===== config.mk =====
export PLATFORM = asap7
export DESIGN_NAME = mult_div_seq_flat
export DESIGN_NICKNAME = d
export VERILOG_FILES = /design/src/rtl/mult_div_if.sv /design/src/rtl/mult_div_seq.sv /design/src/flat_wrapper.sv
export SDC_FILE = /design/constraint.sdc
export NUM_CORES = 1
export LEC_CHECK = 0
export ABC_AREA = 1
export BUFFER_PORTS_ARGS = -buffer_cell BUFx2_ASAP7_75t_R
export CELL_PAD_IN_SITES_DETAIL_PLACEMENT = 1
export CELL_PAD_IN_SITES_GLOBAL_PLACEMENT = 2
export CORE_MARGIN = 1.2
export CORE_UTILIZATION = 44
export CORNER = WC
export DETAILED_ROUTE_END_ITERATION = 7
export GPL_TIMING_DRIVEN = 0
export MAX_ROUTING_LAYER = M5
export PLACE_DENSITY = 0.94
export SYNTH_ARGS = -nofsm -noshare
export SYNTH_HDL_FRONTEND = slang
export SYNTH_SLANG_ARGS = --single-unit

===== constraint.sdc =====
# times in ps, capacitances in fF
create_clock -name clk -period 1383 [get_ports clk]
set_input_delay 0 -clock clk [delete_from_list [all_inputs] [get_ports clk]]
set_output_delay 0 -clock clk [all_outputs]
set_load 1 [all_outputs]

===== src/rtl/mult_div_if.sv =====
// Operand/result bundle between the control datapath and the multiply/divide unit.
// The master drives the operands and the op code; the slave returns results and status.
interface mult_div_if;
  logic [31:0] a;
  logic [31:0] b;
  logic [1:0]  op;
  logic [31:0] hi;
  logic [31:0] lo;
  logic        busy;
  logic        done;
  logic        div_zero;

  modport master (output a, b, op, input hi, lo, busy, done, div_zero);
  modport slave  (input a, b, op, output hi, lo, busy, done, div_zero);
endinterface


===== src/rtl/mult_div_seq.sv =====
// Sequential 32x32 signed multiply (radix-2 Booth) and signed divide (restoring on
// magnitudes), 32 iterations each, with a one-cycle done pulse and divide-by-zero flag.
module mult_div_seq (
  input  logic        clk,
  input  logic        reset,
  mult_div_if.slave   bus
);
  typedef enum logic [1:0] {S_IDLE, S_MULT, S_DIV, S_FINISH} state_t;

  state_t      state_q, state_d;
  logic [4:0]  cnt_q, cnt_d;
  // MULT: {P[63:0], q-1}; DIV: {unused, rem[31:0], quo[31:0]}
  logic [64:0] acc_q, acc_d;
  logic [31:0] opnd_q, opnd_d;
  logic        is_div_q, is_div_d;
  logic        neg_quo_q, neg_quo_d;
  logic        neg_rem_q, neg_rem_d;
  logic [31:0] hi_q, hi_d;
  logic [31:0] lo_q, lo_d;
  logic        done_q, done_d;
  logic        div_zero_q, div_zero_d;

  logic        accept;
  logic [32:0] p_ext, m_ext, booth_sum;
  logic [63:0] shifted;
  logic [32:0] trial;
  logic [31:0] a_abs, b_abs;

  always_ff @(posedge clk or posedge reset) begin
    if (reset) begin
      state_q    <= S_IDLE;
      cnt_q      <= '0;
      acc_q      <= '0;
      opnd_q     <= '0;
      is_div_q   <= 1'b0;
      neg_quo_q  <= 1'b0;
      neg_rem_q  <= 1'b0;
      hi_q       <= '0;
      lo_q       <= '0;
      done_q     <= 1'b0;
      div_zero_q <= 1'b0;
    end else begin
      state_q    <= state_d;
      cnt_q      <= cnt_d;
      acc_q      <= acc_d;
      opnd_q     <= opnd_d;
      is_div_q   <= is_div_d;
      neg_quo_q  <= neg_quo_d;
      neg_rem_q  <= neg_rem_d;
      hi_q       <= hi_d;
      lo_q       <= lo_d;
      done_q     <= done_d;
      div_zero_q <= div_zero_d;
    end
  end

  always_comb begin
    state_d    = state_q;
    cnt_d      = cnt_q;
    acc_d      = acc_q;
    opnd_d     = opnd_q;
    is_div_d   = is_div_q;
    neg_quo_d  = neg_quo_q;
    neg_rem_d  = neg_rem_q;
    hi_d       = hi_q;
    lo_d       = lo_q;
    done_d     = 1'b0;
    div_zero_d = div_zero_q;
    accept     = 1'b0;
    p_ext      = {acc_q[64], acc_q[64:33]};
    m_ext      = {opnd_q[31], opnd_q};
    booth_sum  = p_ext;
    shifted    = {acc_q[62:0], 1'b0};
    trial      = {1'b0, shifted[63:32]} - {1'b0, opnd_q};
    a_abs      = bus.a[31] ? (32'd0 - bus.a) : bus.a;
    b_abs      = bus.b[31] ? (32'd0 - bus.b) : bus.b;

    case (state_q)
      S_MULT: begin
        case (acc_q[1:0])
          2'b01:   booth_sum = p_ext + m_ext;
          2'b10:   booth_sum = p_ext - m_ext;
          default: booth_sum = p_ext;
        endcase
        // 33-bit sum keeps the sign when subtracting the most negative multiplicand
        acc_d = {booth_sum, acc_q[32:1]};
        cnt_d = cnt_q - 5'd1;
        if (cnt_q == 5'd0) state_d = S_FINISH;
      end
      S_DIV: begin
        if (!trial[32]) acc_d = {1'b0, trial[31:0], shifted[31:1], 1'b1};
        else            acc_d = {1'b0, shifted};
        cnt_d = cnt_q - 5'd1;
        if (cnt_q == 5'd0) state_d = S_FINISH;
      end
      S_FINISH: begin
        if (is_div_q) begin
          lo_d = neg_quo_q ? (32'd0 - acc_q[31:0])  : acc_q[31:0];
          hi_d = neg_rem_q ? (32'd0 - acc_q[63:32]) : acc_q[63:32];
        end else begin
          hi_d = acc_q[64:33];
          lo_d = acc_q[32:1];
        end
        done_d  = 1'b1;
        state_d = S_IDLE;
        accept  = 1'b1;
      end
      default: accept = 1'b1;
    endcase

    // Start decode also runs in FINISH so back-to-back operations lose no cycle
    if (accept) begin
      case (bus.op)
        2'b01: begin
          div_zero_d = 1'b0;
          is_div_d   = 1'b0;
          opnd_d     = bus.a;
          acc_d      = {32'd0, bus.b, 1'b0};
          cnt_d      = 5'd31;
          state_d    = S_MULT;
        end
        2'b10: begin
          if (bus.b == 32'd0) begin
            div_zero_d = 1'b1;
            done_d     = 1'b1;
          end else begin
            div_zero_d = 1'b0;
            is_div_d   = 1'b1;
            neg_quo_d  = bus.a[31] ^ bus.b[31];
            neg_rem_d  = bus.a[31];
            opnd_d     = b_abs;
            acc_d      = {33'd0, a_abs};
            cnt_d      = 5'd31;
            state_d    = S_DIV;
          end
        end
        default: ;
      endcase
    end
  end

  assign bus.hi       = hi_q;
  assign bus.lo       = lo_q;
  assign bus.busy     = (state_q != S_IDLE);
  assign bus.done     = done_q;
  assign bus.div_zero = div_zero_q;
endmodule


===== src/flat_wrapper.sv =====
// flat-port wrapper written by rule: the top's interface ports become plain ports
module mult_div_seq_flat 
  (clk, reset, bus_a, bus_b, bus_op, bus_hi, bus_lo, bus_busy, bus_done, bus_div_zero);
  mult_div_if bus_i ();
  input  logic clk;
  input  logic reset;
  input wire logic [$bits(bus_i.a)-1:0] bus_a;
  input wire logic [$bits(bus_i.b)-1:0] bus_b;
  input wire logic [$bits(bus_i.op)-1:0] bus_op;
  output wire logic [$bits(bus_i.hi)-1:0] bus_hi;
  output wire logic [$bits(bus_i.lo)-1:0] bus_lo;
  output wire logic [$bits(bus_i.busy)-1:0] bus_busy;
  output wire logic [$bits(bus_i.done)-1:0] bus_done;
  output wire logic [$bits(bus_i.div_zero)-1:0] bus_div_zero;
  assign bus_i.a = bus_a;
  assign bus_i.b = bus_b;
  assign bus_i.op = bus_op;
  assign bus_hi = bus_i.hi;
  assign bus_lo = bus_i.lo;
  assign bus_busy = bus_i.busy;
  assign bus_done = bus_i.done;
  assign bus_div_zero = bus_i.div_zero;
  mult_div_seq u_core (.clk(clk), .reset(reset), .bus(bus_i));
endmodule

==> flow_summary.json, run 1 <==
{
  "clock-sinks": 173,
  "avgSynthCellArea_sq_um": 0.1152,
  "clk_path_buf_depth": 2,
  "post_drt_wl_per_cell_um": 3.099,
  "clk_pin_slew_worst_paths_ps": 21,
  "vias": 26580,
  "drive_above_1_share_pct": 31.36,
  "cts_tree": "done",
  "dieWidth_um": 28.37,
  "synth_top_area_share_pct": 22.10,
  "pwr-share-comb_pct": 77.9,
  "design_area_sq_um": 344.6,
  "grt_pass1_vias": 24150,
  "hold_viol": 0,
  "synth.area.top_cells": "DFFASRHQNx1, AO21x1, OAI21x1",
  "cts-root-buf": "BUFx8",
  "period_share_pct": 65.21,
  "tns_ps": 0,
  "finalCriticalPeriod_ps": 901.9,
  "gr-usage-all-layers_pct": 19.82,
  "antenna_cells": 0,
  "hp-class": "input pin to flop",
  "fmax_mhz": 1109,
  "drt_iter0_drc": 539,
  "rsz0062_at_grt": "no",
  "leakagePower_nw": 3498,
  "start_util_pct": 44.63,
  "fin_nets": 3163,
  "synth_ff_type": "DFFASRHQNx1",
  "fp-row-count": 95,
  "coreArea_sq_um": 664.8,
  "clock_skew_ps": 10.05,
  "postCtsHoldBufs": 186,
  "crit_arrival_ps": 986,
  "critical_path_class": "flop to flop",
  "drc": 0,
  "dr_wl_m3_mm": 5.057,
  "seq_area_sq_um": 65.58,
  "p_per_area_nw_per_um2": 4882,
  "vias_per_cell": 7.956,
  "clockPowerShare_pct": 7.7,
  "port_buffers": 134,
  "ir_worst_vdd_mv": 1.747,
  "ys_ff_latch": 173,
  "start_kind": "flop",
  "dpl_cell_area_sq_um": 322.5,
  "worst_slew_pin_slew_ps": 239.8,
  "m4_length_mm": 1.297,
  "synthTopCellsByCount": "INVx1, AO21x1, NAND2x1, NOR2x1, OAI21x1",
  "p_int_mw": 0.8079,
  "cp_max_fo": 10,
  "seq_area_frac_synth_pct": 22.10,
  "p_seq_share_pct": 14.4,
  "cts_setup_buffers": 0,
  "netlist_area_sq_um": 296.7,
  "yosysWarnings": 1,
  "drtPass1Iterations": 4,
  "num_io_pins": 135,
  "p_sw_mw": 0.8708,
  "htree_levels": 4,
  "die_h_um": 28.37,
  "insertion_delay_ps": 122,
  "grt_max_degree": 37,
  "crit_path_end_kind": "flop",
  "grt_remaining_overflow": 0,
  "place_hpwl_mm": 8.215,
  "numCtsBuffers": 17,
  "syn_inst": 2575,
  "wl_m2_mm": 3.668,
  "synth_most_common_cell": "INVx1",
  "relSlewSlack_pct": 25.05,
  "slew_viol_final": 0,
  "globalplace.congestion": 0.7260,
  "multi_input_comb_area_sq_um": 203.6,
  "maxCapViolCount": 0,
  "areaGrowthSynthToFinish_pct": 16.13,
  "yosysTopAreaCell": "DFFASRHQNx1",
  "yosysUniqueCellTypes": 53,
  "dieArea_sq_um": 804.7,
  "cts.repair.resized": 0,
  "setup-violations-final": 0,
  "netSwitchingFraction_pct": 51.76,
  "fill_cells": 4966,
  "drtAntennaViolNets": 0,
  "status": "complete, no violations",
  "grt_first_pass_wirelength_mm": 14.83,
  "async_flop_share_pct": 100.0,
  "routed_wl_mm": 10.35,
  "worst_ep_required_time_ps": 1467
}
-- metrics by stage --
stage                     hold slack [ps]  utilization [%]  power, mW  std cells  setup slack, ps
after floorplan                     4.187                -      1.292       2747            551.5
after global placement              55.01            48.27      1.494       3119            247.2
after detailed placement            30.56            48.51      1.513       3124            507.3
after CTS                         0.02381            51.82      1.666       3341            504.1
after global routing                2.431            51.82      1.735       3341            464.8
final                               7.248            51.82      1.682       3341            481.1
-- layout by cell type, fill, tap and decap left out, drive strengths merged --
master / count
XOR2: 95
OR2: 7
AO22: 21
BUF: 500
AO21: 293
AND2: 114
OR4: 8
FA: 4
TIEHI: 173
CKINVDC: 7
AOI211: 5
AND3: 90
AOI221: 1
AOI21: 187
AO221: 17
DFFASRHQN: 173
INV: 339
OR3: 28
XNOR2: 49
OA21: 144
OR5: 3
AOI22: 17
NAND3: 22
OAI22: 50
MAJ: 10
AO32: 13
AND4: 14
OA211: 5
NAND2: 256
AND5: 3
NOR3: 7
NOR2: 246
OAI21: 201
OA22: 1
-- worst max-delay path, cell delays in order (launching register included) --
cell and delay [ps]:
DFFASRHQNx1 123, INVx1 82, FAx1 83, OA21x2 58, AOI22x1 35, NAND2x1 24, NAND2x1 39, NAND2x1 34
AOI21x1 36, OAI21x1 30, AOI21x1 34, OAI21x1 30, OAI21x1 35, INVx1 58, BUFx2 78, NAND2x1 33
AOI22x1 26, AOI21x1 20
-- power groups by stage --
stage / logic, mW / clock network [mW] / registers, mW
4_1_cts: 1.29 / 0.130 / 0.241
6_report: 1.31 / 0.130 / 0.242
5_1_grt: 1.36 / 0.134 / 0.245
3_3_place_gp: 1.25 / 0 / 0.243
2_1_floorplan: 1.06 / 0 / 0.230
3_5_place_dp: 1.27 / 0 / 0.243
-- final cells by class --
class / instances / share of cell area, %
Buffer: 157 / 3.707
Clock buffer: 18 / 1.600
Clock inverter: 13 / 0.8590
Inverter: 333 / 4.278
Multi-Input combinational cell: 1911 / 59.09
Sequential cell: 173 / 19.03
Tap cell: 238 / 2.014
Tie cell: 173 / 2.196
Timing Repair Buffer: 325 / 7.219
-- per-layer routing --
layer	global-route usage, %	vias up	part of all wire [%]
M7	-	-	0
M6	-	0	0
M5	3.216	0	3.2
M4	3.792	218	13
M3	31.71	2058	49
M2	35.18	14880	35
M1	-	9425	-
-- logic make-up (layout without fill, tap and decap cells) --
group / count (synthesis) / count (layout) / synth area share [%]
compound gates: 955 / 955 / 35.02
xor+xnor: 144 / 144 / 7.794
buf+inv: 490 / 846 / 9.258
fa+ha+maj: 14 / 14 / 0.7174
other cells: 1 / 173 / 0.01474
simple gates: 798 / 798 / 25.09
flops: 173 / 173 / 22.10
-- sequential cells by signal (all words and copies together) (netlist names), 2 cells and up --
signal          count
u_core.acc_q       65
u_core.bus.hi      32
u_core.bus.lo      32
u_core.cnt_q        5
u_core.opnd_q      32
u_core.state_q      2
-- final timing paths --
check,start,endpoint,slack [ps],cells past startpoint
max in group asynchronous,reset,u_core.opnd_q[4],1241,8
worst min register to register,u_core.bus.lo[22],u_core.bus.lo[22],82,1
worst max register to register,u_core.acc_q[32],u_core.acc_q[58],481,17
worst max-delay path,u_core.acc_q[32],u_core.acc_q[58],481,17
min in group asynchronous,reset,u_core.bus.lo[13],31,7
worst min-delay path,bus_b[4],u_core.acc_q[5],7,6
(Power assumes the default switching activity.)
==> inputs of run 2 (changes only) <==
- ABC_AREA: 1 -> 0
- CORE_UTILIZATION: 44 -> 41
- PLACE_DENSITY: 0.94 -> 0.87
- clock period: 1383 -> 901 ps (I/O delays scaled with it)
==> run 2 against run 1 <==
The flow now finishes with violations (negative setup slack); synthesized cell count is 14% lower; critical endpoint is now u_core.acc_q[61]; total power up 60%; wire length is 3.0% lower; highest routed layer unchanged; clock power increased by 58%; sequential share of layout area grew 1.0 points; non-clock buffer count grew 19; critical path depth unchanged.
==> flow_summary.json, run 2 <==
{
  "gr-usage-all-layers_pct": 18.96,
  "cp_max_fo": 3,
  "path_common_cell": "AO21x1",
  "routed_wl_mm": 10.04,
  "ir_worst_vdd_mv": 2.726,
  "grt_pass1_vias": 22100,
  "start_util_pct": 41.71,
  "placed_cells": 2773,
  "grt_first_pass_wirelength_mm": 14.03,
  "reg2regPathDepth": 17,
  "ys_ff_latch": 173,
  "maxCapViolCount": 0,
  "cts-root-buf": "BUFx8",
  "drive_above_1_share_pct": 47.27,
  "fp-row-count": 95,
  "post_drt_wl_per_cell_um": 3.361,
  "dieWidth_um": 28.41,
  "clock-sinks": 173,
  "status": "complete, but fails checks",
  "worst_slew_pin_slew_ps": 184.7,
  "period_share_pct": 102.4,
  "fill_cells": 4667,
  "critical_path_class": "flop to flop",
  "crit_arrival_ps": 1009,
  "async_flop_share_pct": 100.0,
  "slowest_stage": "DFFASRHQNx1",
  "synth.area.top_cells": "DFFASRHQNx1, XNOR2x2, AO21x1",
  "start_kind": "flop",
  "relSlewSlack_pct": 42.28,
  "setup_ws_ps": -21.83,
  "clock_skew_ps": 13.29,
  "crit_path_end_kind": "flop",
  "yosysUniqueCellTypes": 40,
  "dieArea_sq_um": 807.0,
  "place_hpwl_mm": 7.668,
  "max_stage_delay_ps": 115,
  "seq_area_frac_synth_pct": 23.65,
  "drt_iter0_drc": 545,
  "violations": "negative setup slack",
  "synth_ff_type": "DFFASRHQNx1",
  "leakagePower_nw": 3338,
  "port_buffers": 134,
  "hp-class": "input pin to flop",
  "avgSynthCellArea_sq_um": 0.1247,
  "antenna_cells": 0,
  "slew_viol_final": 0,
  "fmax_mhz": 1084,
  "fin_nets": 2809,
  "areaGrowthSynthToFinish_pct": 17.93,
  "syn_inst": 2224,
  "timing.rr.end": "u_core.acc_q[61]",
  "synth_most_common_cell": "XNOR2x2",
  "largest_reg_flops": 65,
  "num_io_pins": 135,
  "p_per_area_nw_per_um2": 8241,
  "vias": 25320,
  "die_h_um": 28.41,
  "regToRegStartpoint": "u_core.acc_q[1]",
  "yosysTopAreaCell": "DFFASRHQNx1",
  "clk_pin_slew_worst_paths_ps": 25,
  "finalNonFillerCells": 2988,
  "globalplace.congestion": 0.7268,
  "regMostFlops": "u_core.acc_q",
  "setup-violations-final": 7,
  "hold_end": "u_core.opnd_q[4]",
  "crit_chain": "INVx2 -> BUFx12f -> AO21x1 -> XOR2x2 -> FAx1 -> FAx1 -> AO32x1 -> AOI22x1 -> OA21x2 -> AO21x2 -> AOI211x1 -> OA211x2 -> OAI21x1 -> AO21x1 -> XNOR2x2 -> AO21x1 -> NAND3x1",
  "hold_viol": 0,
  "htree_levels": 4,
  "grt_remaining_overflow": 0,
  "path_buf_inv": 2,
  "vias_per_cell": 8.475,
  "min_path_cells": 6,
  "coreArea_sq_um": 664.8,
  "drtAntennaViolNets": 0,
  "worst_ep_required_time_ps": 987,
  "clk_path_buf_depth": 2,
  "reg2reg_slack_ps": -22,
  "rsz0062_at_grt": "yes",
  "synthTopCellsByCount": "XNOR2x2, AO21x1, INVx1, BUFx2",
  "hp-start": "bus_b[4]",
  "grt_max_degree": 34,
  "finalCriticalPeriod_ps": 922.8,
  "synth_top_area_share_pct": 23.65,
  "netlist_area_sq_um": 277.3,
  "final_common_cell": "BUFx2",
  "numCtsBuffers": 17,
  "drc": 0,
  "cts_tree": "done",
  "yosysWarnings": 1,
  "insertion_delay_ps": 126,
  "path_delay_family": "compound AO/OA/AOI/OAI gates",
  "drtPass1Iterations": 4,
  "timing.hold.ws_ps": 8.831,
  "final_cell_mix": "BUFx2, XNOR2x2, AO21x1"
}
==> run 2: worst max-delay path by stage <==
stage / startpoint / to / slack (ps) / cells past startpoint
floorplan: u_core.acc_q[1] / u_core.acc_q[63] / 3 / 18
global placement: reset / u_core.acc_q[39] / -274 / 2
detailed placement: bus_b[0] / u_core.acc_q[60] / -152 / 14
CTS: u_core.acc_q[1] / u_core.acc_q[61] / -19 / 18
global route: u_core.acc_q[1] / u_core.acc_q[61] / -34 / 17
finish: u_core.acc_q[1] / u_core.acc_q[61] / -22 / 17
==> run 2: metal layers <==
layer  vias up  wire length [um]  track usage (%)
M1        8659                 -                -
M2       14390              3631            33.82
M3        2042              4804            29.52
M4         234              1341            4.719
M5           0               265            2.866
M6           0                 0                -
M7           -                 0                -
==> run 2: what timing repair did <==
action,4_1_cts,5_1_grt
pin swaps,21,33
endpoints found under the setup margin,43,47
gates resized for setup,28,21
endpoints found under the hold margin,185,0
gates cloned,0,0
setup buffers,14,22
hold buffers,150,0
==> run 2: per-stage QoR <==
step                worst slack, ps  utilization, %  setup TNS (ps)  area (sq um)  power [mW]
floorplan                     2.993               -               0         284.9       2.056
global placement             -273.9           45.37          -49329         301.6       2.370
detailed placement           -151.9           45.62           -6723         303.3       2.395
CTS                          -18.96           48.91          -90.88         325.2       2.655
global route                 -33.96           49.19          -177.7         327.0       2.775
finish                       -21.83           49.19          -69.86         327.0       2.695
==> run 2: cells by family (layout without fill, tap and decap cells) <==
family / Yosys count / after routing / share of synthesized area (%)
compound gates: 703 / 703 / 28.96
simple gates: 643 / 643 / 21.16
buf+inv: 380 / 734 / 7.876
xor+xnor: 276 / 276 / 15.96
flops: 173 / 173 / 23.65
fa+ha+maj: 48 / 48 / 2.376
other cells: 1 / 173 / 0.01577
==> run 2: worst reg2reg max path: stages (launching register included) <==
cell and delay (ps):
DFFASRHQNx1 115, INVx2 40, BUFx12f 34, AO21x1 28, XOR2x2 44, FAx1 63, FAx1 71, AO32x1 68
AOI22x1 30, OA21x2 50, AO21x2 43, AOI211x1 42, OA211x2 73, OAI21x1 32, AO21x1 40, XNOR2x2 55
AO21x1 38, NAND3x1 21
==> run 2: layout make-up <==
class	instances	area (sq um)	share of cell area, %
well taps	238	6.940	2.122
flip-flops and latches	173	65.58	20.05
plain buffers	177	13.36	4.084
clock inverters	14	3.018	0.9229
multi-input cells	1670	191.1	58.42
inverters	201	8.938	2.733
repair buffers	324	25.06	7.664
tie cells	173	7.567	2.314
clock buffers	18	5.511	1.685
==> run 2: power breakdown <==
group / switching (mW) / internal, mW / leakage (nW) / total [mW]
Combinational: 1.03 / 1.06 / 2760 / 2.09
Clock: 0.0934 / 0.113 / 150 / 0.206
Sequential: 0.0840 / 0.314 / 426 / 0.399
Total: 1.20 / 1.49 / 3340 / 2.70
==> inputs of run 3 (changes only) <==
- ABC_AREA: 0 -> unset
- clock period: 901 -> 890 ps (I/O delays scaled with it)
==> run 3 against run 2 <==
The flow still finishes with violations (negative setup slack); worst hold slack got worse by 0.92 ps; flip-flop and latch count unchanged; highest routed layer unchanged; via count increased by 0.79%.
==> flow_summary.json, run 3 (same netlist as run 2, synthesis figures left out) <==
{
  "fmax_mhz": 1073,
  "status": "complete, but fails checks",
  "crit_path_end_kind": "flop",
  "grt_remaining_overflow": 0,
  "clock-sinks": 173,
  "top_usage_layer": "M2",
  "start_util_pct": 41.71,
  "finalCriticalPeriod_ps": 931.6,
  "largest_reg_flops": 65,
  "globalplace.congestion": 0.7170,
  "setup-violations-final": 9,
  "dieArea_sq_um": 807.0,
  "period_share_pct": 104.7,
  "num_io_pins": 135,
  "routed_wl_mm": 10.15,
  "pwr-share-comb_pct": 77.4,
  "violations": "negative setup slack",
  "final_cell_mix": "BUFx2, XNOR2x2, AO21x1",
  "htree_levels": 4,
  "dp_slack_ps": -161.6,
  "critical_path_class": "flop to flop",
  "power_mw": 2.738,
  "gr-usage-all-layers_pct": 19.25,
  "insertion_delay_ps": 125,
  "slowest_stage": "DFFASRHQNx1",
  "final_common_cell": "BUFx2",
  "drtAntennaViolNets": 0,
  "drt_iter0_drc": 593,
  "clock_skew_ps": 11.87,
  "setup_ws_ps": -41.63,
  "tns_ps": -211.8,
  "cts-root-buf": "BUFx8",
  "grt.m2_usage_pct": 35.73,
  "reg2regPathDepth": 18,
  "hold_viol": 0,
  "vias": 25520,
  "crit_arrival_ps": 1021,
  "clockPowerShare_pct": 7.9,
  "leakagePower_nw": 3348,
  "post_drt_wl_per_cell_um": 3.383,
  "place_hpwl_mm": 7.683,
  "max_stage_delay_ps": 114,
  "p_per_area_nw_per_um2": 8347,
  "hp-class": "input pin to flop",
  "slew_viol_final": 0,
  "path_common_cell": "AO21x1",
  "numCtsBuffers": 17,
  "crit_chain": "INVx2 -> BUFx6f -> BUFx12f -> AO21x1 -> XOR2x2 -> FAx1 -> FAx1 -> AO32x1 -> AOI22x1 -> OA21x2 -> AO21x2 -> AOI211x1 -> OA211x2 -> OAI21x1 -> AO21x1 -> XNOR2x2 -> AO21x1 -> NAND3x1",
  "worst_ep_required_time_ps": 979,
  "drtPass1Iterations": 4,
  "regToRegStartpoint": "u_core.acc_q[1]",
  "dieWidth_um": 28.41,
  "cp_max_fo": 4,
  "clk_pin_slew_worst_paths_ps": 25,
  "drc": 0,
  "vias_per_cell": 8.511,
  "worst_slew_pin_slew_ps": 244.8,
  "regMostFlops": "u_core.acc_q",
  "die_h_um": 28.41,
  "cts_tree": "done",
  "startpoint": "u_core.acc_q[1]",
  "crit_end": "u_core.acc_q[61]",
  "netSwitchingFraction_pct": 44.79,
  "p_seq_share_pct": 14.7,
  "grt_first_pass_wirelength_mm": 14.32,
  "p_int_mw": 1.508,
  "clk_path_buf_depth": 2,
  "reg2reg_slack_ps": -42,
  "relSlewSlack_pct": 23.50,
  "port_buffers": 134,
  "coreArea_sq_um": 664.8,
  "areaGrowthSynthToFinish_pct": 18.29,
  "grt_max_degree": 34,
  "start_kind": "flop",
  "grt_util_m3_pct": 30.29,
  "grt_pass1_vias": 22170,
  "fp-row-count": 95,
  "grt_use_m4_pct": 3.573,
  "fin_nets": 2820,
  "maxCapViolCount": 0,
  "p_sw_mw": 1.226,
  "rsz0062_at_grt": "yes",
  "antenna_cells": 0,
  "ir_worst_vdd_mv": 2.877,
  "timing.rr.end": "u_core.acc_q[61]",
  "drive_above_1_share_pct": 47.59
}
## run 3: per-layer routing
layer	routed length, um	vias up
M7	0	-
M6	0	0
M5	209	0
M4	1243	193
M3	4921	2031
M2	3773	14620
M1	-	8681
## run 3: power groups by stage
stage | clock network (mW) | registers [mW] | logic, mW
3_5_place_dp | 0 | 0.408 | 2.02
5_1_grt | 0.224 | 0.410 | 2.19
2_1_floorplan | 0 | 0.392 | 1.69
4_1_cts | 0.217 | 0.403 | 2.08
6_report | 0.215 | 0.403 | 2.12
3_3_place_gp | 0 | 0.409 | 1.99
## run 3: worst max-delay path: cells and delay by family, from the launching register on
kind	cells	cell delay [ps]
compound gates	10	438
fa+ha+maj	2	135
xor+xnor	2	100
buf+inv	3	84
flops	1	114
simple gates	1	20
## run 3: worst min-delay path by stage
stage,cells after the start,to,from
final,5,u_core.acc_q[31],bus_b[30]
after CTS,5,u_core.acc_q[8],bus_b[7]
after floorplan,1,u_core.acc_q[10],bus_b[9]
after global placement,2,u_core.acc_q[5],bus_b[4]
after global routing,5,u_core.acc_q[8],bus_b[7]
after detailed placement,2,u_core.bus.lo[21],reset
## run 3: what timing repair did
item,CTS,global route
hold buffers,153,0
gates resized for setup,32,16
setup buffers,21,23
hold endpoints to repair,123,0
pin swaps,19,27
setup endpoints to repair,47,48
## run 3: through the flow
stage / instances / hold slack, ps / area, sq um / utilization [%]
after global placement: 2768 / 59.93 / 301.7 / 45.38
final: 2999 / 7.911 / 328.0 / 49.34
after detailed placement: 2773 / 34.84 / 303.4 / 45.63
after CTS: 2979 / 0.4503 / 326.2 / 49.07
after global routing: 2999 / 2.372 / 328.0 / 49.34
after floorplan: 2396 / 24.25 / 285.0 / -
## run 3: final cells by class
type                            count  area (sq um)
Buffer                            178         13.56
Clock buffer                       18         5.511
Clock inverter                     14         3.237
Fill cell                        4701         336.8
Inverter                          201         8.923
Multi-Input combinational cell   1670         191.1
Sequential cell                   173         65.58
Tap cell                          238         6.940
Tie cell                          173         7.567
Timing Repair Buffer              334         25.65
